This design was run with a modified .lib file in place of the original IHP SG13G2 PDK's. Gate delays, capacitances and power were changed (see the excerpt below), so these are not the results of the original IHP SG13G2. The PDK's .lef, .gds and wire RC files are unchanged.

## src/rtl/mandel_pkg.sv

```systemverilog
// Shared definitions for the Mandelbrot pixel scheduler: fixed-point format and FSM states.
package mandel_pkg;

  localparam int COORD_W   = 27;
  localparam int FRAC_BITS = 23;
  localparam int ITER_W    = 13;

  // 1.0 in signed 4.23
  localparam logic signed [COORD_W-1:0] ONE = COORD_W'(1 << FRAC_BITS);

  typedef enum logic [2:0] {
    S_IDLE,
    S_LOAD,
    S_WAIT,
    S_WRITE,
    S_ADVANCE,
    S_DONE
  } state_t;

endpackage

```

## src/rtl/mandel_coord_stepper.sv

```systemverilog
// Raster-order pixel walker: x/y/address counters plus cr/ci accumulators in signed 4.23.
module mandel_coord_stepper #(
  parameter int H_PIXELS = 640,
  parameter int V_PIXELS = 480,
  parameter int COORD_W  = mandel_pkg::COORD_W,
  parameter int ADDR_W   = 19
) (
  input  logic                      clk,
  input  logic                      reset,
  input  logic                      init,
  input  logic                      step,
  input  logic signed [COORD_W-1:0] cr_min,
  input  logic signed [COORD_W-1:0] ci_max,
  input  logic signed [COORD_W-1:0] dx,
  input  logic signed [COORD_W-1:0] dy,
  output logic signed [COORD_W-1:0] cr,
  output logic signed [COORD_W-1:0] ci,
  output logic [ADDR_W-1:0]         addr,
  output logic                      last_pixel
);

  localparam int X_W = (H_PIXELS > 1) ? $clog2(H_PIXELS) : 1;
  localparam int Y_W = (V_PIXELS > 1) ? $clog2(V_PIXELS) : 1;
  localparam logic [X_W-1:0] X_LAST = X_W'(H_PIXELS - 1);
  localparam logic [Y_W-1:0] Y_LAST = Y_W'(V_PIXELS - 1);

  logic [X_W-1:0]            x;
  logic [Y_W-1:0]            y;
  logic signed [COORD_W-1:0] cr_min_q;
  logic signed [COORD_W-1:0] dx_q;
  logic signed [COORD_W-1:0] dy_q;

  // Plain two's-complement wrap; the solver is expected to cope with any coordinate.
  function automatic logic signed [COORD_W-1:0] wrap_add(
    input logic signed [COORD_W-1:0] a,
    input logic signed [COORD_W-1:0] b
  );
    return a + b;
  endfunction

  function automatic logic signed [COORD_W-1:0] wrap_sub(
    input logic signed [COORD_W-1:0] a,
    input logic signed [COORD_W-1:0] b
  );
    return a - b;
  endfunction

  always_ff @(posedge clk) begin
    if (reset) begin
      x        <= '0;
      y        <= '0;
      addr     <= '0;
      cr       <= '0;
      ci       <= '0;
      cr_min_q <= '0;
      dx_q     <= '0;
      dy_q     <= '0;
    end else if (init) begin
      x        <= '0;
      y        <= '0;
      addr     <= '0;
      cr       <= cr_min;
      ci       <= ci_max;
      cr_min_q <= cr_min;
      dx_q     <= dx;
      dy_q     <= dy;
    end else if (step) begin
      if (x != X_LAST) begin
        x  <= x + 1'b1;
        cr <= wrap_add(cr, dx_q);
      end else begin
        x  <= '0;
        cr <= cr_min_q;
        y  <= y + 1'b1;
        ci <= wrap_sub(ci, dy_q);
      end
      addr <= addr + 1'b1;
    end
  end

  assign last_pixel = (x == X_LAST) && (y == Y_LAST);

endmodule

```

## src/rtl/mandel_pixel_scheduler.sv

```systemverilog
// Frame initiator for one Mandelbrot solver: walks the pixel grid, runs the solver per pixel
// and hands each iteration count to the frame-buffer writer over valid/ready.
module mandel_pixel_scheduler #(
  parameter int H_PIXELS     = 640,
  parameter int V_PIXELS     = 480,
  parameter int COORD_W      = mandel_pkg::COORD_W,
  parameter int ITER_W       = mandel_pkg::ITER_W,
  parameter int ADDR_W       = 19,
  parameter int RESET_CYCLES = 2
) (
  input  logic                      clk,
  input  logic                      reset,
  input  logic                      start,
  input  logic signed [COORD_W-1:0] cr_min,
  input  logic signed [COORD_W-1:0] ci_max,
  input  logic signed [COORD_W-1:0] dx,
  input  logic signed [COORD_W-1:0] dy,
  input  logic [ITER_W-1:0]         max_iter,
  output logic                      solver_reset,
  output logic signed [COORD_W-1:0] solver_cr,
  output logic signed [COORD_W-1:0] solver_ci,
  output logic [ITER_W-1:0]         solver_max_iter,
  input  logic [ITER_W-1:0]         solver_iter,
  input  logic                      solver_done,
  output logic                      pix_valid,
  input  logic                      pix_ready,
  output logic [ADDR_W-1:0]         pix_addr,
  output logic [ITER_W-1:0]         pix_iter,
  output logic                      busy,
  output logic                      frame_done
);

  import mandel_pkg::*;

  localparam int RC_W = (RESET_CYCLES > 1) ? $clog2(RESET_CYCLES) : 1;
  localparam logic [RC_W-1:0] RC_LAST = RC_W'(RESET_CYCLES - 1);

  state_t                    state;
  state_t                    state_nxt;
  logic [RC_W-1:0]           rst_cnt;
  logic                      wait_armed;
  logic [ITER_W-1:0]         max_iter_q;
  logic                      init;
  logic                      step;
  logic                      last_pixel;
  logic                      done_honoured;

  assign init = (state == S_IDLE) && start;
  assign step = (state == S_ADVANCE);
  // The first WAIT cycle may still see done from the previous pixel, so it is never honoured.
  assign done_honoured = (state == S_WAIT) && wait_armed && solver_done;

  mandel_coord_stepper #(
    .H_PIXELS (H_PIXELS),
    .V_PIXELS (V_PIXELS),
    .COORD_W  (COORD_W),
    .ADDR_W   (ADDR_W)
  ) u_stepper (
    .clk        (clk),
    .reset      (reset),
    .init       (init),
    .step       (step),
    .cr_min     (cr_min),
    .ci_max     (ci_max),
    .dx         (dx),
    .dy         (dy),
    .cr         (solver_cr),
    .ci         (solver_ci),
    .addr       (pix_addr),
    .last_pixel (last_pixel)
  );

  always_ff @(posedge clk) begin
    if (reset) begin
      state      <= S_IDLE;
      rst_cnt    <= '0;
      wait_armed <= 1'b0;
      max_iter_q <= '0;
      pix_iter   <= '0;
    end else begin
      state      <= state_nxt;
      rst_cnt    <= (state == S_LOAD) ? rst_cnt + 1'b1 : '0;
      wait_armed <= (state == S_WAIT);
      if (init) begin
        max_iter_q <= max_iter;
      end
      if (done_honoured) begin
        pix_iter <= solver_iter;
      end
    end
  end

  always_comb begin
    state_nxt    = state;
    solver_reset = 1'b1;
    pix_valid    = 1'b0;
    busy         = 1'b1;
    frame_done   = 1'b0;
    case (state)
      S_IDLE: begin
        busy = 1'b0;
        if (start) state_nxt = S_LOAD;
      end
      S_LOAD: begin
        if (rst_cnt == RC_LAST) state_nxt = S_WAIT;
      end
      S_WAIT: begin
        solver_reset = 1'b0;
        if (done_honoured) state_nxt = S_WRITE;
      end
      S_WRITE: begin
        solver_reset = 1'b0;
        pix_valid    = 1'b1;
        if (pix_ready) state_nxt = S_ADVANCE;
      end
      S_ADVANCE: begin
        state_nxt = last_pixel ? S_DONE : S_LOAD;
      end
      S_DONE: begin
        busy       = 1'b0;
        frame_done = 1'b1;
        state_nxt  = S_IDLE;
      end
      default: begin
        state_nxt = S_IDLE;
      end
    endcase
  end

  assign solver_max_iter = max_iter_q;

endmodule

```

## config.mk

```make
export PLATFORM = ihp-sg13g2
export DESIGN_NAME = mandel_pixel_scheduler
export DESIGN_NICKNAME = d
export VERILOG_FILES = /design/src/rtl/mandel_pkg.sv /design/src/rtl/mandel_coord_stepper.sv /design/src/rtl/mandel_pixel_scheduler.sv
export SDC_FILE = /design/constraint.sdc
export NUM_CORES = 1
export LEC_CHECK = 0
export BUFFER_PORTS_ARGS = -buffer_cell sg13g2_buf_2
export CORE_ASPECT_RATIO = 0.8
export CORE_MARGIN = 24
export CORE_UTILIZATION = 35
export DETAILED_ROUTE_END_ITERATION = 12
export LIB_FILES = /design/modified/sg13g2_stdcell_typ_1p20V_25C.lib
export SYNTH_ARGS = -nofsm -noshare
export SYNTH_HDL_FRONTEND = slang
export SYNTH_HIERARCHICAL = 1
export SYNTH_SLANG_ARGS = --single-unit
```

## constraint.sdc

```tcl
create_clock -name clk -period 4.4 [get_ports clk]
set_input_delay 0.22 -clock clk [delete_from_list [all_inputs] [get_ports clk]]
set_output_delay 0.22 -clock clk [all_outputs]
set_load 0.005 [all_outputs]
```

## ihp-sg13g2_excerpts/config.mk

```make
# Excerpt of ihp-sg13g2/config.mk
# The design's config.mk overrides what is set with ?=.
export DONT_USE_CELLS += \
sg13g2_lgcp_1 \
sg13g2_sighold \
sg13g2_slgcp_1 \
sg13g2_dfrbp_2
export IO_PLACER_V ?= Metal2
export IO_PLACER_H ?= Metal3
export CORE_MARGIN ?= 17.5
export PLACE_DENSITY ?= 0.65
export MIN_ROUTING_LAYER    ?= Metal2
export MAX_ROUTING_LAYER    ?= Metal5
```

## ihp-sg13g2_excerpts/tech.lef

```lef
# Excerpt of ihp-sg13g2/lef/sg13g2_tech.lef
LAYER Metal2
  TYPE ROUTING ;
  DIRECTION VERTICAL ;
  PITCH 0.48 ;
  WIDTH 0.20 ;
END Metal2
LAYER Metal3
  TYPE ROUTING ;
  DIRECTION HORIZONTAL ;
  PITCH 0.42 ;
  WIDTH 0.20 ;
END Metal3
LAYER Metal4
  TYPE ROUTING ;
  DIRECTION VERTICAL ;
  PITCH 0.48 ;
  WIDTH 0.20 ;
END Metal4
LAYER Metal5
  TYPE ROUTING ;
  DIRECTION HORIZONTAL ;
  PITCH 0.42 ;
  WIDTH 0.20 ;
END Metal5
# Excerpt of ihp-sg13g2/lef/sg13g2_stdcell.lef
SITE CoreSite
  CLASS CORE ;
  SIZE 0.48 BY 3.78 ;
END CoreSite
```

## ihp-sg13g2_excerpts/setRC.tcl

```tcl
# Excerpt of ihp-sg13g2/setRC.tcl
# kohm/um and pF/um, for estimates until the routed wires are extracted.
set_layer_rc -layer Metal2 -resistance 2.53519E-03 -capacitance 1.69121E-04
set_layer_rc -layer Metal3 -resistance 1.54329E-03 -capacitance 1.82832E-04
set_layer_rc -layer Metal4 -resistance 6.31424E-04 -capacitance 1.66454E-04
set_layer_rc -layer Metal5 -resistance 6.84051E-04 -capacitance 8.57431E-05
set_wire_rc -signal -resistance 2.07259E-03 -capacitance 1.73072E-04
set_wire_rc -clock -resistance 2.48603E-03 -capacitance 1.44812E-04
```

## ihp-sg13g2_excerpts/modified/cells.lib

```liberty
/* modified .lib: these are not the original PDK's values */
/* An excerpt, not the whole library; the values are the modified ones that the flow read. It holds,
   for a selection of cell families, the type with the most instances after synthesis of the first
   run. Some cells of the worst setup path after synthesis of the first run are included. Some of
   that path's arcs have their delay table, with only the index points near the path's slews and
   loads. Where several tables fit an arc's edges, the slowest sets its delay; tables that set no
   delay on this path are left out. Further tables are examples, with their first few index points
   only. Everything else is left out. */
/* /design/modified/sg13g2_stdcell_typ_1p20V_25C.lib (modified) */
library (sg13g2_stdcell_typ_1p20V_25C) {
  delay_model : table_lookup;
  capacitive_load_unit (1,pf);
  leakage_power_unit : "1pW";
  time_unit : "1ns";
  voltage_unit : "1V";
  nom_voltage : 1.2;
  power_lut_template (POWER_7x7ds1) {
    variable_1 : input_transition_time;
    variable_2 : total_output_net_capacitance;
  }
  lu_table_template (TIMING_DELAY_7x7ds1) {
    variable_1 : input_net_transition;
    variable_2 : total_output_net_capacitance;
  }
  power_lut_template (passive_POWER_7x1ds1) {
    variable_1 : input_transition_time;
  }
  cell (sg13g2_a21o_1) {
    area : 12.7008;
    pin (X) {
      direction : "output";
      function : "((A1*A2)+B1)";
      timing () {
        related_pin : "A1";
        timing_sense : positive_unate;
        timing_type : combinational;
        when : "!B1";
        cell_rise (TIMING_DELAY_7x7ds1) {
          index_1 ("0.0966, 0.174, 0.3294");
          index_2 ("0.001, 0.0234");
          values ( \
            "0.187795, 0.301809", \
            "0.228728, 0.34455", \
            "0.289019, 0.407043" \
          );
        }
      }
    }
    pin (A1) {
      direction : "input";
      capacitance : 0.00312522;
      rise_capacitance : 0.00311648;
      fall_capacitance : 0.00313397;
    }
    pin (A2) {
      direction : "input";
      capacitance : 0.00322844;
      rise_capacitance : 0.0032791;
      fall_capacitance : 0.00317777;
    }
    pin (B1) {
      direction : "input";
      capacitance : 0.00302637;
      rise_capacitance : 0.00310035;
      fall_capacitance : 0.00295241;
    }
  }
  cell (sg13g2_a21oi_1) {
    area : 9.072;
    cell_leakage_power : 231.244;
    pin (Y) {
      direction : "output";
      function : "!((A1*A2)+B1)";
      internal_power () {
        related_pin : "B1";
        rise_power (POWER_7x7ds1) {
          index_1 ("0.0186, 0.0966, 0.174");
          index_2 ("0.001, 0.0234");
          values ( \
            "0.00125672, 0.00150747", \
            "0.00122341, 0.00136801", \
            "0.00130971, 0.00132511" \
          );
        }
      }
    }
    pin (A1) {
      direction : "input";
      capacitance : 0.00346601;
      rise_capacitance : 0.00343381;
      fall_capacitance : 0.00349821;
    }
    pin (A2) {
      direction : "input";
      capacitance : 0.00350691;
      rise_capacitance : 0.00356019;
      fall_capacitance : 0.00345363;
    }
    pin (B1) {
      direction : "input";
      capacitance : 0.00331003;
      rise_capacitance : 0.00339112;
      fall_capacitance : 0.00322896;
    }
  }
  cell (sg13g2_and2_1) {
    area : 9.072;
    cell_leakage_power : 163.756;
    pin (X) {
      direction : "output";
      function : "(A*B)";
      timing () {
        related_pin : "A";
        timing_sense : positive_unate;
        timing_type : combinational;
        cell_rise (TIMING_DELAY_7x7ds1) {
          index_1 ("0.0186, 0.0966");
          index_2 ("0.001, 0.0234, 0.039");
          values ( \
            "0.0981203, 0.199921, 0.264602", \
            "0.145761, 0.249003, 0.313571" \
          );
        }
      }
    }
    pin (A) {
      direction : "input";
      capacitance : 0.00251713;
      rise_capacitance : 0.00251893;
      fall_capacitance : 0.00251533;
    }
    pin (B) {
      direction : "input";
      capacitance : 0.00251076;
      rise_capacitance : 0.0025636;
      fall_capacitance : 0.00245791;
    }
  }
  cell (sg13g2_buf_1) {
    area : 7.2576;
    cell_leakage_power : 121.349;
    pin (X) {
      direction : "output";
      function : "A";
      timing () {
        related_pin : "A";
        timing_sense : positive_unate;
        timing_type : combinational;
        cell_rise (TIMING_DELAY_7x7ds1) {
          index_1 ("0.0186, 0.0966");
          index_2 ("0.001, 0.0234");
          values ( \
            "0.0492039, 0.114162", \
            "0.0821446, 0.147736" \
          );
        }
      }
    }
    pin (A) {
      direction : "input";
      capacitance : 0.00258026;
      rise_capacitance : 0.00261371;
      fall_capacitance : 0.00254682;
    }
  }
  cell (sg13g2_dfrbpq_1) {
    area : 48.9888;
    cell_leakage_power : 536.042;
    pin (Q) {
      direction : "output";
      function : "IQ";
      timing () {
        related_pin : "CLK";
        timing_sense : non_unate;
        timing_type : rising_edge;
        cell_rise (TIMING_DELAY_7x7ds1) {
          index_1 ("0.0186, 0.0966, 0.174");
          index_2 ("0.001, 0.0234, 0.039");
          values ( \
            "0.159438, 0.225987, 0.270169", \
            "0.197761, 0.264896, 0.309197", \
            "0.223943, 0.290955, 0.335244" \
          );
        }
      }
    }
    pin (CLK) {
      direction : "input";
      capacitance : 0.00271429;
      rise_capacitance : 0.00290996;
      fall_capacitance : 0.002486;
      internal_power () {
        rise_power (passive_POWER_7x1ds1) {
          index_1 ("0.0186, 0.0966");
          values ( \
            "0.00773276, 0.00746235" \
          );
        }
      }
    }
    pin (D) {
      direction : "input";
      capacitance : 0.00139123;
      rise_capacitance : 0.00138134;
      fall_capacitance : 0.00140113;
    }
    pin (RESET_B) {
      direction : "input";
      capacitance : 0.00498493;
      rise_capacitance : 0.00499466;
      fall_capacitance : 0.00497681;
    }
    ff (IQ,IQN) {
      clear : "RESET_B'";
      clocked_on : "CLK";
      next_state : "D";
    }
  }
  cell (sg13g2_inv_1) {
    area : 5.4432;
    cell_leakage_power : 123.486;
    pin (Y) {
      direction : "output";
      function : "!(A)";
      timing () {
        related_pin : "A";
        timing_sense : negative_unate;
        timing_type : combinational;
        cell_rise (TIMING_DELAY_7x7ds1) {
          index_1 ("0.0186, 0.0966, 0.174");
          index_2 ("0.001, 0.0234");
          values ( \
            "0.0259115, 0.10697", \
            "0.0501901, 0.160498", \
            "0.0623187, 0.202898" \
          );
        }
      }
    }
    pin (A) {
      direction : "input";
      capacitance : 0.00272408;
      rise_capacitance : 0.00277324;
      fall_capacitance : 0.00267492;
    }
  }
  cell (sg13g2_mux2_1) {
    area : 18.144;
    cell_leakage_power : 403.996;
    pin (X) {
      direction : "output";
      function : "(!S*A0)+(S*A1)";
      timing () {
        related_pin : "A0";
        timing_sense : positive_unate;
        timing_type : combinational;
        cell_rise (TIMING_DELAY_7x7ds1) {
          index_1 ("0.0186, 0.0966");
          index_2 ("0.001, 0.0234");
          values ( \
            "0.0847611, 0.160528", \
            "0.122863, 0.198986" \
          );
        }
      }
    }
    pin (A0) {
      direction : "input";
      capacitance : 0.00266933;
      rise_capacitance : 0.00271009;
      fall_capacitance : 0.00262856;
    }
    pin (A1) {
      direction : "input";
      capacitance : 0.00276923;
      rise_capacitance : 0.00280982;
      fall_capacitance : 0.00272863;
    }
    pin (S) {
      direction : "input";
      capacitance : 0.0048483;
      rise_capacitance : 0.00489273;
      fall_capacitance : 0.00480387;
    }
  }
  cell (sg13g2_nand2_1) {
    area : 7.2576;
    cell_leakage_power : 105.619;
    pin (Y) {
      direction : "output";
      function : "!(A*B)";
      internal_power () {
        related_pin : "B";
        rise_power (POWER_7x7ds1) {
          index_1 ("0.0186, 0.0966");
          index_2 ("0.001, 0.0234, 0.039");
          values ( \
            "0.00159206, 0.00171248, 0.00169234", \
            "0.00146756, 0.00160138, 0.00160562" \
          );
        }
      }
    }
    pin (A) {
      direction : "input";
      capacitance : 0.00251076;
      rise_capacitance : 0.00254705;
      fall_capacitance : 0.00247447;
    }
    pin (B) {
      direction : "input";
      capacitance : 0.00259096;
      rise_capacitance : 0.00269355;
      fall_capacitance : 0.00248837;
    }
  }
  cell (sg13g2_nand4_1) {
    area : 10.8864;
    pin (Y) {
      direction : "output";
      function : "!(A*B*C*D)";
      timing () {
        related_pin : "C";
        timing_sense : negative_unate;
        timing_type : combinational;
        cell_fall (TIMING_DELAY_7x7ds1) {
          index_1 ("0.0966, 0.174, 0.3294");
          index_2 ("0.001, 0.0234, 0.039");
          values ( \
            "0.126856, 0.347393, 0.496131", \
            "0.148543, 0.378936, 0.528513", \
            "0.180577, 0.435589, 0.589943" \
          );
        }
      }
    }
    pin (A) {
      direction : "input";
      capacitance : 0.0024978;
      rise_capacitance : 0.00252515;
      fall_capacitance : 0.00247043;
    }
    pin (B) {
      direction : "input";
      capacitance : 0.002619;
      rise_capacitance : 0.00270307;
      fall_capacitance : 0.00253491;
    }
    pin (C) {
      direction : "input";
      capacitance : 0.00263529;
      rise_capacitance : 0.00273043;
      fall_capacitance : 0.00254016;
    }
    pin (D) {
      direction : "input";
      capacitance : 0.00260943;
      rise_capacitance : 0.0027155;
      fall_capacitance : 0.00250336;
    }
  }
  cell (sg13g2_nor2_1) {
    area : 7.2576;
    cell_leakage_power : 117.751;
    pin (Y) {
      direction : "output";
      function : "!(A+B)";
      timing () {
        related_pin : "A";
        timing_sense : negative_unate;
        timing_type : combinational;
        cell_rise (TIMING_DELAY_7x7ds1) {
          index_1 ("0.0186, 0.0966, 0.174");
          index_2 ("0.001, 0.0234, 0.039");
          values ( \
            "0.0432063, 0.178105, 0.270577", \
            "0.0675789, 0.210161, 0.302945", \
            "0.080822, 0.238132, 0.332099" \
          );
        }
      }
    }
    pin (A) {
      direction : "input";
      capacitance : 0.00264539;
      rise_capacitance : 0.0026206;
      fall_capacitance : 0.00267019;
    }
    pin (B) {
      direction : "input";
      capacitance : 0.00253958;
      rise_capacitance : 0.00260371;
      fall_capacitance : 0.00247545;
    }
  }
  cell (sg13g2_o21ai_1) {
    area : 9.072;
    cell_leakage_power : 172.23;
    pin (Y) {
      direction : "output";
      function : "!((A1+A2)*B1)";
      timing () {
        related_pin : "A1";
        timing_sense : negative_unate;
        timing_type : combinational;
        cell_rise (TIMING_DELAY_7x7ds1) {
          index_1 ("0.0186, 0.0966, 0.174");
          index_2 ("0.001, 0.0234, 0.039");
          values ( \
            "0.102267, 0.342149, 0.506406", \
            "0.145883, 0.391729, 0.556418", \
            "0.174243, 0.43416, 0.599452" \
          );
        }
      }
    }
    pin (A1) {
      direction : "input";
      capacitance : 0.00249495;
      rise_capacitance : 0.00256349;
      fall_capacitance : 0.0024264;
    }
    pin (A2) {
      direction : "input";
      capacitance : 0.00247204;
      rise_capacitance : 0.00261038;
      fall_capacitance : 0.00233371;
    }
    pin (B1) {
      direction : "input";
      capacitance : 0.00237513;
      rise_capacitance : 0.00244172;
      fall_capacitance : 0.00230853;
    }
  }
  cell (sg13g2_or2_1) {
    area : 9.072;
    cell_leakage_power : 180.385;
    pin (X) {
      direction : "output";
      function : "(A+B)";
      timing () {
        related_pin : "A";
        timing_sense : positive_unate;
        timing_type : combinational;
        cell_rise (TIMING_DELAY_7x7ds1) {
          index_1 ("0.0186, 0.0966");
          index_2 ("0.001, 0.0234");
          values ( \
            "0.0755314, 0.163937", \
            "0.125331, 0.214438" \
          );
        }
      }
    }
    pin (A) {
      direction : "input";
      capacitance : 0.00214781;
      rise_capacitance : 0.00213959;
      fall_capacitance : 0.00215603;
    }
    pin (B) {
      direction : "input";
      capacitance : 0.00199849;
      rise_capacitance : 0.0020436;
      fall_capacitance : 0.00195338;
    }
  }
  cell (sg13g2_tiehi) {
    area : 7.2576;
    cell_leakage_power : 97.551;
    pin (L_HI) {
      direction : "output";
      function : "1";
    }
  }
  cell (sg13g2_xnor2_1) {
    area : 14.5152;
    cell_leakage_power : 204.505;
    pin (Y) {
      direction : "output";
      function : "!(A^B)";
      timing () {
        related_pin : "A";
        timing_sense : non_unate;
        timing_type : combinational;
        cell_rise (TIMING_DELAY_7x7ds1) {
          index_1 ("0.0186, 0.0966, 0.174");
          index_2 ("0.001, 0.0234, 0.039");
          values ( \
            "0.0478686, 0.164045, 0.243185", \
            "0.0721053, 0.192353, 0.271814", \
            "0.0871615, 0.216803, 0.29695" \
          );
        }
      }
    }
    pin (A) {
      direction : "input";
      capacitance : 0.00607153;
      rise_capacitance : 0.00610738;
      fall_capacitance : 0.00603569;
    }
    pin (B) {
      direction : "input";
      capacitance : 0.00549537;
      rise_capacitance : 0.00551838;
      fall_capacitance : 0.00547237;
    }
  }
}
```

# results with the modified .lib
* Word-level counts from Yosys, hierarchy flattened
Cells that the tools add are included.
Widths: inputs -> output; s select.
** Storage, ports and cells
- Bits of input ports :: 139
- Output and inout bits :: 103
- Word-level logic and storage cells :: 64
- Register bits :: 204
** Operators by class
- Reductions and logical operators :: 13
- Eq/ne operators :: 13
- Bitwise gates (word level) :: 2
- Add/subtract/negate cells :: 6
- Muxes and demuxes :: 17
** Operator list (count)
- $mux 27 :: 6
- $add 27x27->27 :: 1
- $sub 27x27->27 :: 1
- $add 19x1->19 const B :: 1
- $mux 3 :: 5
- $pmux 3 s5 :: 1
- $add 10x1->10 const B :: 1
- $eq 10x10->1 const B :: 1
- $mux 10 :: 1
- $ne 10x10->1 const B :: 1
- $ne 2x2->1 const B :: 5
- $add 9x1->9 const B :: 1
- $eq 9x9->1 const B :: 1
- $reduce_or 2->1 :: 4
- $eq 3x2->1 const B :: 2
- $eq 3x3->1 const B :: 2
- $logic_and 1x1->1 :: 4
- $mux 1 :: 4
- $reduce_and 2->1 :: 2
- $reduce_and 4->1 :: 1
- $eq 3x1->1 const B :: 1
- $logic_not 3->1 :: 1
- $not 1->1 :: 2
- $reduce_bool 2->1 :: 1
- $add 1x1->1 const B :: 1

* Longest topological paths before layout
Gate-level depths: netlist of the first run.
- Depth after elaboration :: 5
- Gate-level depth with buffers :: 18
- Gate-level depth less buffers :: 15

* Hierarchy
The synthesis of the first run kept the hierarchy.
** Modules (own cells, without submodules)
- mandel_coord_stepper :: sequential area each 8475.1 um2, cells an instance 1290, area each 18729.5 um2, instances 1
- mandel_pixel_scheduler :: sequential area each 1518.7 um2, cells an instance 155, area each 2801.4 um2, instances 1

* Least setup slack after synthesis of the first run
Ideal clock, no wire load.
- Path type :: flip-flop to flip-flop
- Start point :: register u_stepper.cr[1]
- End point :: register u_stepper.cr[21]
- Buffers on the path :: 0
- Arrival time :: 2.864 ns
- Library setup time :: 0.136 ns
- Required time :: 4.264 ns
- Stages on the path, launching flop included :: 15
- Setup slack :: 1.400 ns
- Clock period less this slack :: 3.000 ns
- Cells stage by stage :: dfrbpq_1 nand2_1 a21oi_2 a221oi_1 o21ai_1 a21o_1 a221oi_1 nand2b_2 o21ai_1 a21oi_2 o21ai_1 a21oi_2 o21ai_1 nand4_1 a21oi_2
** Between the ends
- Longest elaborated chain between the ends :: 4
** RTL lines
- from (decl) :: line mandel_coord_stepper.sv:16 : output logic signed [COORD_W-1:0] cr,
- from (signal assigned) :: line mandel_coord_stepper.sv:62 : cr <= cr_min;
- from (signal assigned) :: line mandel_coord_stepper.sv:70 : cr <= wrap_add(cr, dx_q);
- from (signal assigned) :: line mandel_coord_stepper.sv:73 : cr <= cr_min_q;
- $add 27x27->27 :: line mandel_coord_stepper.sv:38 : return a + b;
- $mux 27 :: line mandel_coord_stepper.sv:68 : if (x != X_LAST) begin
- $mux 27 :: line mandel_coord_stepper.sv:67 : end else if (step) begin
- $mux 27 :: line mandel_coord_stepper.sv:58 : end else if (init) begin
No other way between the ends. The select of a mux whose other input is x is not followed.
A chain may end at the register's enable or synchronous reset.

* Worst setup path after layout of the first run
Ends and elaborated chain as after synthesis.

* The excerpt's cells in the synthesized netlist of the first run
** Cells by type
- nand2_1 :: count 237, total area 1720.1 um2
- dfrbpq_1 :: count 204, total area 9993.7 um2
- a21oi_1 :: count 176, total area 1596.7 um2
- nor2_1 :: count 165, total area 1197.5 um2
- o21ai_1 :: count 86, total area 780.2 um2
- xnor2_1 :: count 77, total area 1117.7 um2
- buf_1 :: count 71, total area 515.3 um2
- inv_1 :: count 47, total area 255.8 um2
- and2_1 :: count 30, total area 272.2 um2
- mux2_1 :: count 22, total area 399.2 um2
- a21o_1 :: count 17, total area 215.9 um2
- nand4_1 :: count 13, total area 141.5 um2
- or2_1 :: count 8, total area 72.6 um2
- tiehi :: count 2, total area 14.5 um2
- types not in the excerpt (21) :: count 290, total area 3238.1 um2
- total :: count 1445, total area 21530.9 um2

* Worst setup path after synthesis of the first run, arc by arc
Ideal clock, no wire load.
** Start of the path
- Path type :: flip-flop to flip-flop
- Clock arrival at the launching flip-flop :: 0.0000 ns
** Arc by arc
- dfrbpq_1 :: pins CLK->Q, transitions rise->rise, input slew 0.0000 ns, load 0.0189 pF, arc delay 0.2033 ns, arrival at the output 0.2033 ns
- nand2_1 :: pins A->Y, transitions rise->fall, input slew 0.0875 ns, load 0.0068 pF, arc delay 0.0951 ns, arrival at the output 0.2984 ns
- a21oi_2 :: pins A1->Y, transitions fall->rise, input slew 0.0745 ns, load 0.0176 pF, arc delay 0.1796 ns, arrival at the output 0.4780 ns
- a221oi_1 :: pins B1->Y, transitions rise->fall, input slew 0.1630 ns, load 0.0150 pF, arc delay 0.2730 ns, arrival at the output 0.7510 ns
- o21ai_1 :: pins A2->Y, transitions fall->rise, input slew 0.2281 ns, load 0.0056 pF, arc delay 0.2424 ns, arrival at the output 0.9935 ns
- a21o_1 :: pins A1->X, transitions rise->rise, input slew 0.1877 ns, load 0.0034 pF, arc delay 0.2462 ns, arrival at the output 1.2397 ns
- a221oi_1 :: pins B1->Y, transitions rise->fall, input slew 0.0551 ns, load 0.0019 pF, arc delay 0.1037 ns, arrival at the output 1.3434 ns
- nand2b_2 :: pins A_N->Y, transitions fall->fall, input slew 0.1163 ns, load 0.0130 pF, arc delay 0.1894 ns, arrival at the output 1.5328 ns
- o21ai_1 :: pins A1->Y, transitions fall->rise, input slew 0.0854 ns, load 0.0071 pF, arc delay 0.2063 ns, arrival at the output 1.7391 ns
- a21oi_2 :: pins A2->Y, transitions rise->fall, input slew 0.1707 ns, load 0.0078 pF, arc delay 0.1670 ns, arrival at the output 1.9061 ns
- o21ai_1 :: pins A2->Y, transitions fall->rise, input slew 0.0959 ns, load 0.0152 pF, arc delay 0.2934 ns, arrival at the output 2.1995 ns
- a21oi_2 :: pins A2->Y, transitions rise->fall, input slew 0.2879 ns, load 0.0046 pF, arc delay 0.1865 ns, arrival at the output 2.3860 ns
- o21ai_1 :: pins A1->Y, transitions fall->rise, input slew 0.1056 ns, load 0.0027 pF, arc delay 0.1683 ns, arrival at the output 2.5543 ns
- nand4_1 :: pins C->Y, transitions rise->fall, input slew 0.1084 ns, load 0.0068 pF, arc delay 0.1872 ns, arrival at the output 2.7414 ns
- a21oi_2 :: pins A1->Y, transitions fall->rise, input slew 0.1402 ns, load 0.0014 pF, arc delay 0.1221 ns, arrival at the output 2.8635 ns
** End of the path
- Arrival time :: 2.8635 ns
- Required time :: 4.2635 ns
- Setup slack :: 1.4000 ns

# results with the modified .lib
==> summary.md, run 1 <==
| Metric | Value |
|---|---|
| Worst r2r dst | u_stepper/cr[21] |
| Crit path required time | 4580 ps |
| Slew margin rel. | 0.7684 |
| Sequential share of the synthesized area | 0.4642 |
| Via count | 10,643 |
| Metal4 WL | 676 microns |
| Vias in the first global route | 11,034 |
| Vias per cell | 5.483 |
| WL Metal2 | 26,710 microns |
| Setup bufs post-CTS | 0 |
| Kind of critical path | reg2reg |
| CP Cell Sequence | nand2_1 -> a21oi_2 -> a221oi_1 -> o21ai_1 -> a21o_1 -> a221oi_1 -> nand2b_2 -> o21ai_1 -> a21oi_2 -> o21ai_1 -> a21oi_2 -> o21ai_1 -> nand4_1 -> a21oi_2 |
| Final Max Slew Viols | 0 |
| Routed Antenna Nets | 0 |
| Filler cells | 3,760 |
| Max-Cap Viols | 0 |
| Syn. warnings | 4 |
| RSZ-0062 raised after global routing | false |
| Crit path capture | u_stepper/cr[21] |
| CTS tree | built |
| Final Util | 0.4380 |
| Top_reg_cell synth | dfrbpq_1 |
| Drt first-iter violations | 460 |
| Worst reg2reg path depth | 14 |
| Synth area leaders | dfrbpq_1 (46%), nand2_1 (8.0%), a21oi_1 (7.4%) |
| Worst hold-check path type | in2reg |
| Worst Path Buf+Inv | 0 |
| Wire per inst | 25.52 microns |
| Setup TNS | 0 ps |
| Tightest Pin Transition | 580.7 ps |
| Worst Setup Start Kind | flip-flop |
| Pin count of the biggest net entering global routing | 9 |
| Crit path max fanout | 5 |
| Synthesized area | 21,530 sq um |
| Top-area cell type share of the netlist area | 0.4642 |
| Yosys top cell by area | dfrbpq_1 |
| Min Tclk post-route | 3578 ps |
| Yosys reg bits | 204 |
| Inst Count DP | 1,907 |
| Clk sinks | 204 |
| Clock Latency Late Sink | 320 ps |
| Share of layout cells above drive strength 1 | 0.1479 |
| DRT Pass-1 Iters | 4 |
| Gpl congestion | 0.5387 |
| Ports | 242 |
| Metal3 wire len | 22,150 microns |
| DP HPWL | 40,180 microns |
| # hold bufs at CTS | 0 |
| Post-cts resize count | 0 |
| Global Route Usage Sum | 0.07174 |
| Worst Setup SP | u_stepper/cr[1] |
| Post-Layout Cell Count | 1,941 |
| Total grt overflow | 0 |
| Power Dens Cells | 139.9 nW/um^2 |
| CTS buffer count | 31 |
| CP peak stage delay | 380 ps |
| Max Root-Sink Buffers | 3 |
| Area grow syn2layout | 23.51% |
| Critical path's slowest cell | a221oi_1 |
| Antenna Diode Count | 0 |
| DRC Markers | 0 |
| Delay-heaviest family, CP | compound AO/OA/AOI/OAI gates |
| Setup violators final | 0 |
| Multi-input gate area | 10,490 sq um |
| Crit. End Element | flip-flop |
| Core Region | 60,720 sq um |
| Status | completed |
| Net count, final | 2,079 |
| Final Power | 0.003721 W |
| Max-fanout violation count | 0 |
| Initial Util | 0.3546 |
| R2R Path Start | u_stepper/cr[1] |
| Die Wd | 325.3 microns |
| WL final | 49,530 microns |
| Worst vdd ir | 3.169 mV |
| IO buf count | 241 |
| Worst reg2reg setup slack | 820 ps |
| Die area | 87,780 sq um |
| Leakage power total | 3633 nW |
| CP Depth | 14 |
| H-tree depth | 2 |
| Initial antenna violation count | 0 |
| Sequential cell area | 9994 sq um |
| CTS Root Cell | buf_8 |
| Std-Cell Rows | 58 |
| CP arrival | 3750 ps |
| N_taps | 0 |
| Netlist cell types | 35 |
| Clk pin slew, worst setup/hold paths | 30 ps |
| Overall die height | 269.8 microns |
| Final Hold Viols | 0 |
| Cells after synthesis | 1,445 |
| DP Area | 25,190 sq um |
| Cell area after layout | 26,590 sq um |
| Syn avg cell area | 14.90 sq um |
| Clk_skew | 11.85 ps |
| Period utilisation layout | 0.8133 |
| Max frequency | 0.2794 GHz |
| Global-route wire length before repair | 75,410 microns |
## routing by layer
| layer | vias up | global-route usage | share of wire |
|---|---|---|---|
| Metal1 | 5774 | - | - |
| Metal2 | 4754 | 0.1748 | 0.54 |
| Metal3 | 115 | 0.1179 | 0.45 |
| Metal4 | 0 | 0 | 0.014 |
| Metal5 | - | 0 | 0 |
## cells in the mapped netlist, types with 9 or more instances
cell type	instances
a22oi_1	15
buf_1	71
nor2_1	165
xnor2_1	77
mux2_1	22
a21o_1	17
a21oi_1	176
and2_1	30
xor2_1	40
nand2b_1	28
buf_2	9
nand2_1	237
o21ai_1	86
nor3_1	30
a221oi_1	25
nand4_1	13
dfrbpq_1	204
nor2b_1	46
nand3b_1	9
inv_1	47
nand3_1	51
## power breakdown
part,internal [W],switching [W]
Clock,0.000793,0.000585
Combinational,0.000155,0.000281
Sequential,0.00184,0.0000648
## cell usage in the layout (no fill, tap or decap), drive strengths merged, types with 15 or more instances in the layout
| cell type | Yosys | routed |
|---|---|---|
| a21o | 17 | 17 |
| a21oi | 180 | 180 |
| a221oi | 25 | 25 |
| a22oi | 15 | 15 |
| and2 | 30 | 30 |
| buf | 89 | 382 |
| dfrbpq | 204 | 204 |
| inv | 47 | 48 |
| mux2 | 22 | 22 |
| nand2 | 238 | 238 |
| nand2b | 29 | 29 |
| nand3 | 51 | 51 |
| nor2 | 168 | 168 |
| nor2b | 47 | 47 |
| nor3 | 30 | 30 |
| o21ai | 86 | 86 |
| tiehi | 2 | 204 |
| xnor2 | 77 | 77 |
| xor2 | 40 | 40 |
## cell families (layout without fill, tap and decap cells)
| family | Yosys count | in the layout | synth area share |
|---|---|---|---|
| AOI/OAI and AO/OA | 323 | 323 | 0.1475 |
| muxes | 22 | 22 | 0.01854 |
| DFF | 204 | 204 | 0.4642 |
| other | 2 | 204 | 0.0006742 |
| buffers and inverters | 136 | 430 | 0.04778 |
| and+or+nand+nor | 641 | 641 | 0.2424 |
| xor gates and xnor gates | 117 | 117 | 0.07888 |
## per-stage QoR
step,hold slack [ps],worst slack (ps)
floorplan,291.5,1400
global placement,305.2,826.8
detailed placement,303.2,768.9
CTS,93.08,753.0
global route,97.25,379.4
finish,126.3,821.5
## layout make-up
cell class                      count  share of cell area
Tie cell                          204             0.05567
Clock buffer                       33             0.05219
Timing Repair Buffer              349              0.1117
Multi-Input combinational cell   1103              0.3946
Clock inverter                      1           0.0004094
Sequential cell                   204              0.3758
Inverter                           47            0.009620
## registers in the layout (all words and copies together), names as in the netlist, 13 cells and up
register and flops:
u_stepper/ci 27, u_stepper/cr 27, u_stepper/cr_min_q 27, u_stepper/dx_q 27, u_stepper/dy_q 27, u_stepper/addr 19, pix_iter 13, solver_max_iter 13
## worst min-delay path, cell delays in order
cell     delay [ps]
buf_2            60
nand3_1          40
a21oi_1          80
## worst min-delay path by stage
stage                         from                  to  slack (ps)  depth (start not counted)
floorplan           u_stepper/y[4]      u_stepper/y[4]         290                          2
global placement    u_stepper/x[4]      u_stepper/x[4]         310                          2
detailed placement  u_stepper/x[4]      u_stepper/x[4]         300                          2
CTS                    max_iter[9]  solver_max_iter[9]          90                          3
global route           max_iter[9]  solver_max_iter[9]         100                          3
finish                 max_iter[9]  solver_max_iter[9]         130                          3
(Power assumes the default switching activity.)
==> run 2, diff against run 1 <==
Settings changed: ABC_AREA set to 1.
Clock period 4.4 ns to 3.4 ns, I/O delays scaled along.
# results with the modified .lib
==> run 2 against run 1 <==
  * Utilization is 0.68 points higher
  * Cell count is 2.0% higher
  * Hold slack worse by 89 ps
  * Non-clock buffer count is 22 lower
  * Flip-flop and latch count stayed put
  * Clock power is 30% higher
  * Maximum frequency is 23% higher
  * Synthesized cell count is 1.9% higher
  * First-iteration DRC count is 7.8% higher
  * Sequential power is 52% higher
  * Largest cell class is now flip-flops and latches
  * Highest routed layer unchanged
==> summary.md, run 2 <==
| Metric | Value |
|---|---|
| Final Power | 0.006503 W |
| CP arrival | 3090 ps |
| RSZ-0062 raised after global routing | false |
| Synth top cells by count | nor2_1 (337), dfrbpq_1 (204), inv_1 (122), nor3_1 (122), nand2_1 (115) |
| IO buf count | 241 |
| Kind of critical path | reg2reg |
| Sequential share of the synthesized area | 0.4734 |
| Syn avg cell area | 14.33 sq um |
| WL final | 50,760 microns |
| Setup violators final | 0 |
| DRC Markers | 0 |
| Inst Count DP | 1,945 |
| CTS Root Cell | buf_8 |
| N_taps | 0 |
| Period utilisation layout | 0.8559 |
| Status | completed |
| Leakage power total | 3506 nW |
| Net count, final | 2,117 |
| Filler cells | 3,659 |
| Max Root-Sink Buffers | 3 |
| Worst hold-check path type | in2reg |
| Metal4 WL | 597 microns |
| Worst reg2reg path depth | 40 |
| Synthesized area | 21,110 sq um |
| Ports | 242 |
| Max-Cap Viols | 0 |
| Critical path's slowest cell | nor3_1 |
| Die area | 86,360 sq um |
| Slew margin rel. | 0.8259 |
| Clk pin slew, worst setup/hold paths | 30 ps |
| Wire per inst | 25.65 microns |
| Worst Setup Start Kind | flip-flop |
| Clk_skew | 16.07 ps |
| Cells after synthesis | 1,473 |
| DP HPWL | 41,630 microns |
| WL Metal2 | 24,920 microns |
| Crit. End Element | flip-flop |
| Hold path startpoint | dy[10] |
| Synth area leaders | dfrbpq_1 (47%), nor2_1 (12%), nor3_1 (5.2%) |
| Crit path max fanout | 7 |
| Top_reg_cell synth | dfrbpq_1 |
| Overall die height | 267.7 microns |
| CTS buffer count | 31 |
| CTS tree | built |
| Tightest Pin Transition | 436.7 ps |
| Via count | 10,580 |
| Final Max Slew Viols | 0 |
| DRT Pass-1 Iters | 5 |
| Crit path required time | 3580 ps |
| Setup TNS | 0 ps |
| Post-cts resize count | 0 |
| Gpl congestion | 0.5660 |
| Syn. warnings | 4 |
| Final Hold Viols | 0 |
| Std-Cell Rows | 57 |
| Die Wd | 322.6 microns |
| Max-fanout violation count | 0 |
| Most frequent cells in the layout | nor2_1 (337), buf_2 (241), dfrbpq_1 (204), tiehi (204) |
| Share of layout cells above drive strength 1 | 0.2077 |
| Most common cell on crit path | nand2_2 |
| Post-Layout Cell Count | 1,979 |
| Clk sinks | 204 |
| Most frequent cell after synthesis | nor2_1 |
| Worst setup margin | 489.8 ps |
| Global-route wire length before repair | 76,690 microns |
| Commonest non-fill, non-tap cell in the layout | nor2_1 |
| Power Dens Cells | 247.2 nW/um^2 |
| Yosys top cell by area | dfrbpq_1 |
| Total grt overflow | 0 |
| # hold bufs at CTS | 0 |
| Worst vdd ir | 5.447 mV |
| Worst reg2reg setup slack | 490 ps |
| Core Region | 59,160 sq um |
| Clock Latency Late Sink | 320 ps |
| R2R Path Start | state[2] |
| Vias in the first global route | 11,167 |
| Setup WS pre-CTS | 506.9 ps |
| Max frequency | 0.3436 GHz |
| Cell area after layout | 26,310 sq um |
| Metal3 wire len | 25,250 microns |
| DP Area | 24,910 sq um |
| Netlist cell types | 32 |
| Routed Antenna Nets | 0 |
| Initial antenna violation count | 0 |
| CP peak stage delay | 300 ps |
| Vias per cell | 5.346 |
| Area grow syn2layout | 24.60% |
| Yosys reg bits | 204 |
| Pin count of the biggest net entering global routing | 9 |
| Delay-heaviest family, CP | simple AND/OR/NAND/NOR gates |
| Hold path depth | 3 |
| H-tree depth | 2 |
| Min Tclk post-route | 2910 ps |
| Worst r2r dst | u_stepper/addr[18] |
| Setup bufs post-CTS | 0 |
| Global Route Usage Sum | 0.07500 |
| Multi-input gate area | 9732 sq um |
| Worst Path Buf+Inv | 19 |
| Drt first-iter violations | 496 |
| End of the worst hold path | u_stepper/dy_q[10] |
| Antenna Diode Count | 0 |
| Top-area cell type share of the netlist area | 0.4734 |
| Initial Util | 0.3569 |
| Sequential cell area | 9994 sq um |
==> run 2: cell types whose count changed in the layout (fill, tap and decap cells not counted), moves of 27 or more <==
cell,delta
nand2_1,-122
a21oi_1,-106
nor2b_1,+34
a22oi_1,+27
nor2_2,+47
nor2_1,+172
nand3_1,-37
xnor2_1,-43
nor3_1,+92
inv_1,+75
==> run 2: power breakdown <==
| part | switching (W) | internal [W] |
|---|---|---|
| combinational | 0.00119 | 0.000635 |
| clock | 0.000761 | 0.00103 |
| sequential | 0.000215 | 0.00267 |
| total | 0.00217 | 0.00433 |
==> run 2: worst reg2reg max path: cells and delay by family, from the launching register on <==
family,cells,stage delay [ps]
buffers and inverters,19,890
flip-flops,1,230
AND/OR/NAND/NOR,21,1680
==> run 2: logic make-up (layout without fill, tap and decap cells) <==
group           Yosys count  after routing  synth area share
xor+xnor                 54             54           0.03713
compound gates          193            193           0.09076
other cells               2            204         0.0006875
simple gates            820            820            0.3330
buf+inv                 200            504           0.06506
flops                   204            204            0.4734
==> run 2: per-layer routing <==
layer | share of wire | up-vias | global-route usage
Metal5 | 0 | - | 0
Metal4 | 0.012 | 0 | 0
Metal3 | 0.50 | 126 | 0.1366
Metal2 | 0.49 | 4734 | 0.1656
Metal1 | - | 5720 | -
==> run 2: how the worst max path moves through the flow <==
stage,from,to,cells after the start,slack (ps)
3_5_place_dp,state[2],u_stepper/addr[18],40,510
3_3_place_gp,state[2],u_stepper/addr[18],40,570
2_1_floorplan,state[2],u_stepper/addr[18],40,600
4_1_cts,state[2],u_stepper/addr[18],40,490
5_1_grt,state[2],u_stepper/addr[18],40,260
6_report,state[2],u_stepper/addr[18],40,490
==> run 2: layout make-up <==
class                   instances  share of cell area
clock buffers                  33             0.05276
clock inverters                 1           0.0004138
inverters                     143             0.03393
multi-input cells            1067              0.3699
flip-flops and latches        204              0.3799
tie cells                     204             0.05628
repair buffers                327              0.1068
==> run 2: stage by stage <==
stage,util,hold WS [ps]
after floorplan,-,276.0
after global placement,0.4211,299.7
after detailed placement,0.4211,307.6
after CTS,0.4447,2.649
after global routing,0.4447,3.256
final,0.4447,37.04
==> run 3, diff against run 2 <==
Settings changed: PLACE_DENSITY set to 0.58.
# results with the modified .lib
==> run 3 against run 2 <==
  * Clock skew fell by 6.1 ps
  * Wire length is 2.8% lower
  * Critical endpoint unchanged
  * Critical path depth did not move
  * Critical path type unchanged
  * Flip-flop and latch count unchanged
  * Sequential power about the same
  * Setup slack worse by 2.0 ps
  * Combinational power barely moved
  * Die area stayed put
  * Count of clock-buffer cells in the layout is the same
  * Maximum frequency is essentially flat
==> summary.md, run 3 (synthesis results as in run 2) <==
| Metric | Value |
|---|---|
| Vias per cell | 5.176 |
| Filler cells | 3,693 |
| DP HPWL | 40,310 microns |
| CTS tree | built |
| Setup TNS | 0 ps |
| Pin count of the biggest net entering global routing | 9 |
| Kind of critical path | reg2reg |
| Initial Util | 0.3569 |
| Worst Setup Start Kind | flip-flop |
| Status | completed |
| Wire per inst | 24.94 microns |
| Crit. End Element | flip-flop |
| Setup WS pre-CTS | 505.1 ps |
| Most used routing layer | Metal2 |
| Core Region | 59,160 sq um |
| Global Route Usage Sum | 0.07322 |
| GR Layer Usage Metal4 | 0 |
| Clk_skew | 9.989 ps |
| Max frequency | 0.3434 GHz |
| IO buf count | 241 |
| Worst hold-check path type | in2reg |
| Sw Ratio | 0.3297 |
| Min Tclk post-route | 2912 ps |
| Metal4 WL | 298 microns |
| Critical path's slowest cell | nor3_1 |
| Period utilisation layout | 0.8565 |
| Gpl congestion | 0.5453 |
| # hold bufs at CTS | 3 |
| Tightest Pin Transition | 481.9 ps |
| Sequential share of power | 0.446 |
| Setup bufs post-CTS | 0 |
| Die Wd | 322.6 microns |
| Via count | 10,244 |
| DRT Pass-1 Iters | 4 |
| Worst vdd ir | 3.156 mV |
| Crit path max fanout | 7 |
| Final Max Slew Viols | 0 |
| Worst setup margin | 487.8 ps |
| Area grow syn2layout | 24.77% |
| Net count, final | 2,117 |
| Cell Int Power | 0.004331 W |
| WL Metal2 | 24,540 microns |
| Final Hold Viols | 0 |
| Std-Cell Rows | 57 |
| CP peak stage delay | 300 ps |
| Logic gate share of total power | 0.278 |
| Max-fanout violation count | 0 |
| Leakage power total | 3486 nW |
| Clock Latency Late Sink | 320 ps |
| Overall die height | 267.7 microns |
| Vias in the first global route | 10,978 |
| Metal3 wire len | 24,490 microns |
| Initial antenna violation count | 0 |
| Most frequent cells in the layout | nor2_1 (337), buf_2 (241), dfrbpq_1 (204), tiehi (204) |
| Clock network power share | 0.276 |
| Metal3 usage | 0.1342 |
| WL final | 49,360 microns |
| Setup violators final | 0 |
| Crit path required time | 3580 ps |
| Die area | 86,360 sq um |
| Metal2 usage | 0.1606 |
| Multi-input gate area | 9732 sq um |
| Power Dens Cells | 245.4 nW/um^2 |
| Worst Path Buf+Inv | 19 |
| N_taps | 0 |
| Routed Antenna Nets | 0 |
| Most common cell on crit path | nand2_2 |
| Slew margin rel. | 0.8078 |
| Clk sinks | 204 |
| Max Root-Sink Buffers | 3 |
| Final Power | 0.006466 W |
| Commonest non-fill, non-tap cell in the layout | nor2_1 |
| Share of layout cells above drive strength 1 | 0.2077 |
| Sequential cell area | 9994 sq um |
| Switching power | 0.002132 W |
| Global-route wire length before repair | 74,660 microns |
| CP arrival | 3100 ps |
| RSZ-0062 raised after global routing | false |
| CTS buffer count | 31 |
| H-tree depth | 2 |
| Post-cts resize count | 0 |
| DRC Markers | 0 |
| Delay-heaviest family, CP | simple AND/OR/NAND/NOR gates |
| CTS Root Cell | buf_8 |
| Clk pin slew, worst setup/hold paths | 30 ps |
| Ports | 242 |
| Total grt overflow | 0 |
| Max-Cap Viols | 0 |
| Antenna Diode Count | 0 |
| Drt first-iter violations | 333 |
==> run 3: cell count changes in the layout (fill, tap and decap cells not counted) <==
cell,before,now
buf_1,86,82
dlygate4sd3_1,0,4
==> run 3: worst reg2reg max path: cells and delay by family (launching register included) <==
family | cells | stage delay [ps]
AND/OR/NAND/NOR | 21 | 1670
flip-flops | 1 | 220
buffers and inverters | 19 | 890
==> run 3: final cells by class <==
type                    count  share of cell area
clock buffers              33             0.05269
clock inverters             1           0.0004132
inverters                 143             0.03388
multi-input cells        1067              0.3694
flip-flops and latches    204              0.3793
tie cells                 204             0.05620
repair buffers            327              0.1081
==> run 3: stage by stage <==
stage / std cells / instance area (sq um) / hold slack, ps / util
floorplan: 1675 / 22580 / 276.0 / -
global placement: 1941 / 24880 / 297.1 / 0.4206
detailed placement: 1941 / 24880 / 301.0 / 0.4206
CTS: 1978 / 26330 / 0.1083 / 0.4451
global route: 1979 / 26350 / 0.5040 / 0.4453
finish: 1979 / 26350 / 36.63 / 0.4453
==> run 3: power by group through the flow <==
| stage | Clock, W | Combinational, W | Sequential, W |
|---|---|---|---|
| floorplan | 0 | 0.00123 | 0.00284 |
| detailed placement | 0 | 0.00180 | 0.00291 |
| global route | 0.00192 | 0.00207 | 0.00293 |
| finish | 0.00178 | 0.00180 | 0.00288 |
| CTS | 0.00183 | 0.00181 | 0.00289 |
| global placement | 0 | 0.00178 | 0.00290 |
==> run 3: layer usage <==
layer,part of all wire,up-vias
Metal4,0.0060,2
Metal1,-,5720
Metal3,0.50,55
Metal5,0.00059,-
Metal2,0.50,4467
==> run 3: final timing paths <==
check                       endpoint  slack, ps  depth (start not counted)            from
setup reg to reg  u_stepper/addr[18]        490                         40        state[2]
hold reg to reg       u_stepper/x[1]        310                          2  u_stepper/x[1]
hold / removal     u_stepper/dx_q[6]         40                          3           dx[6]
setup / recovery  u_stepper/addr[18]        490                         40        state[2]
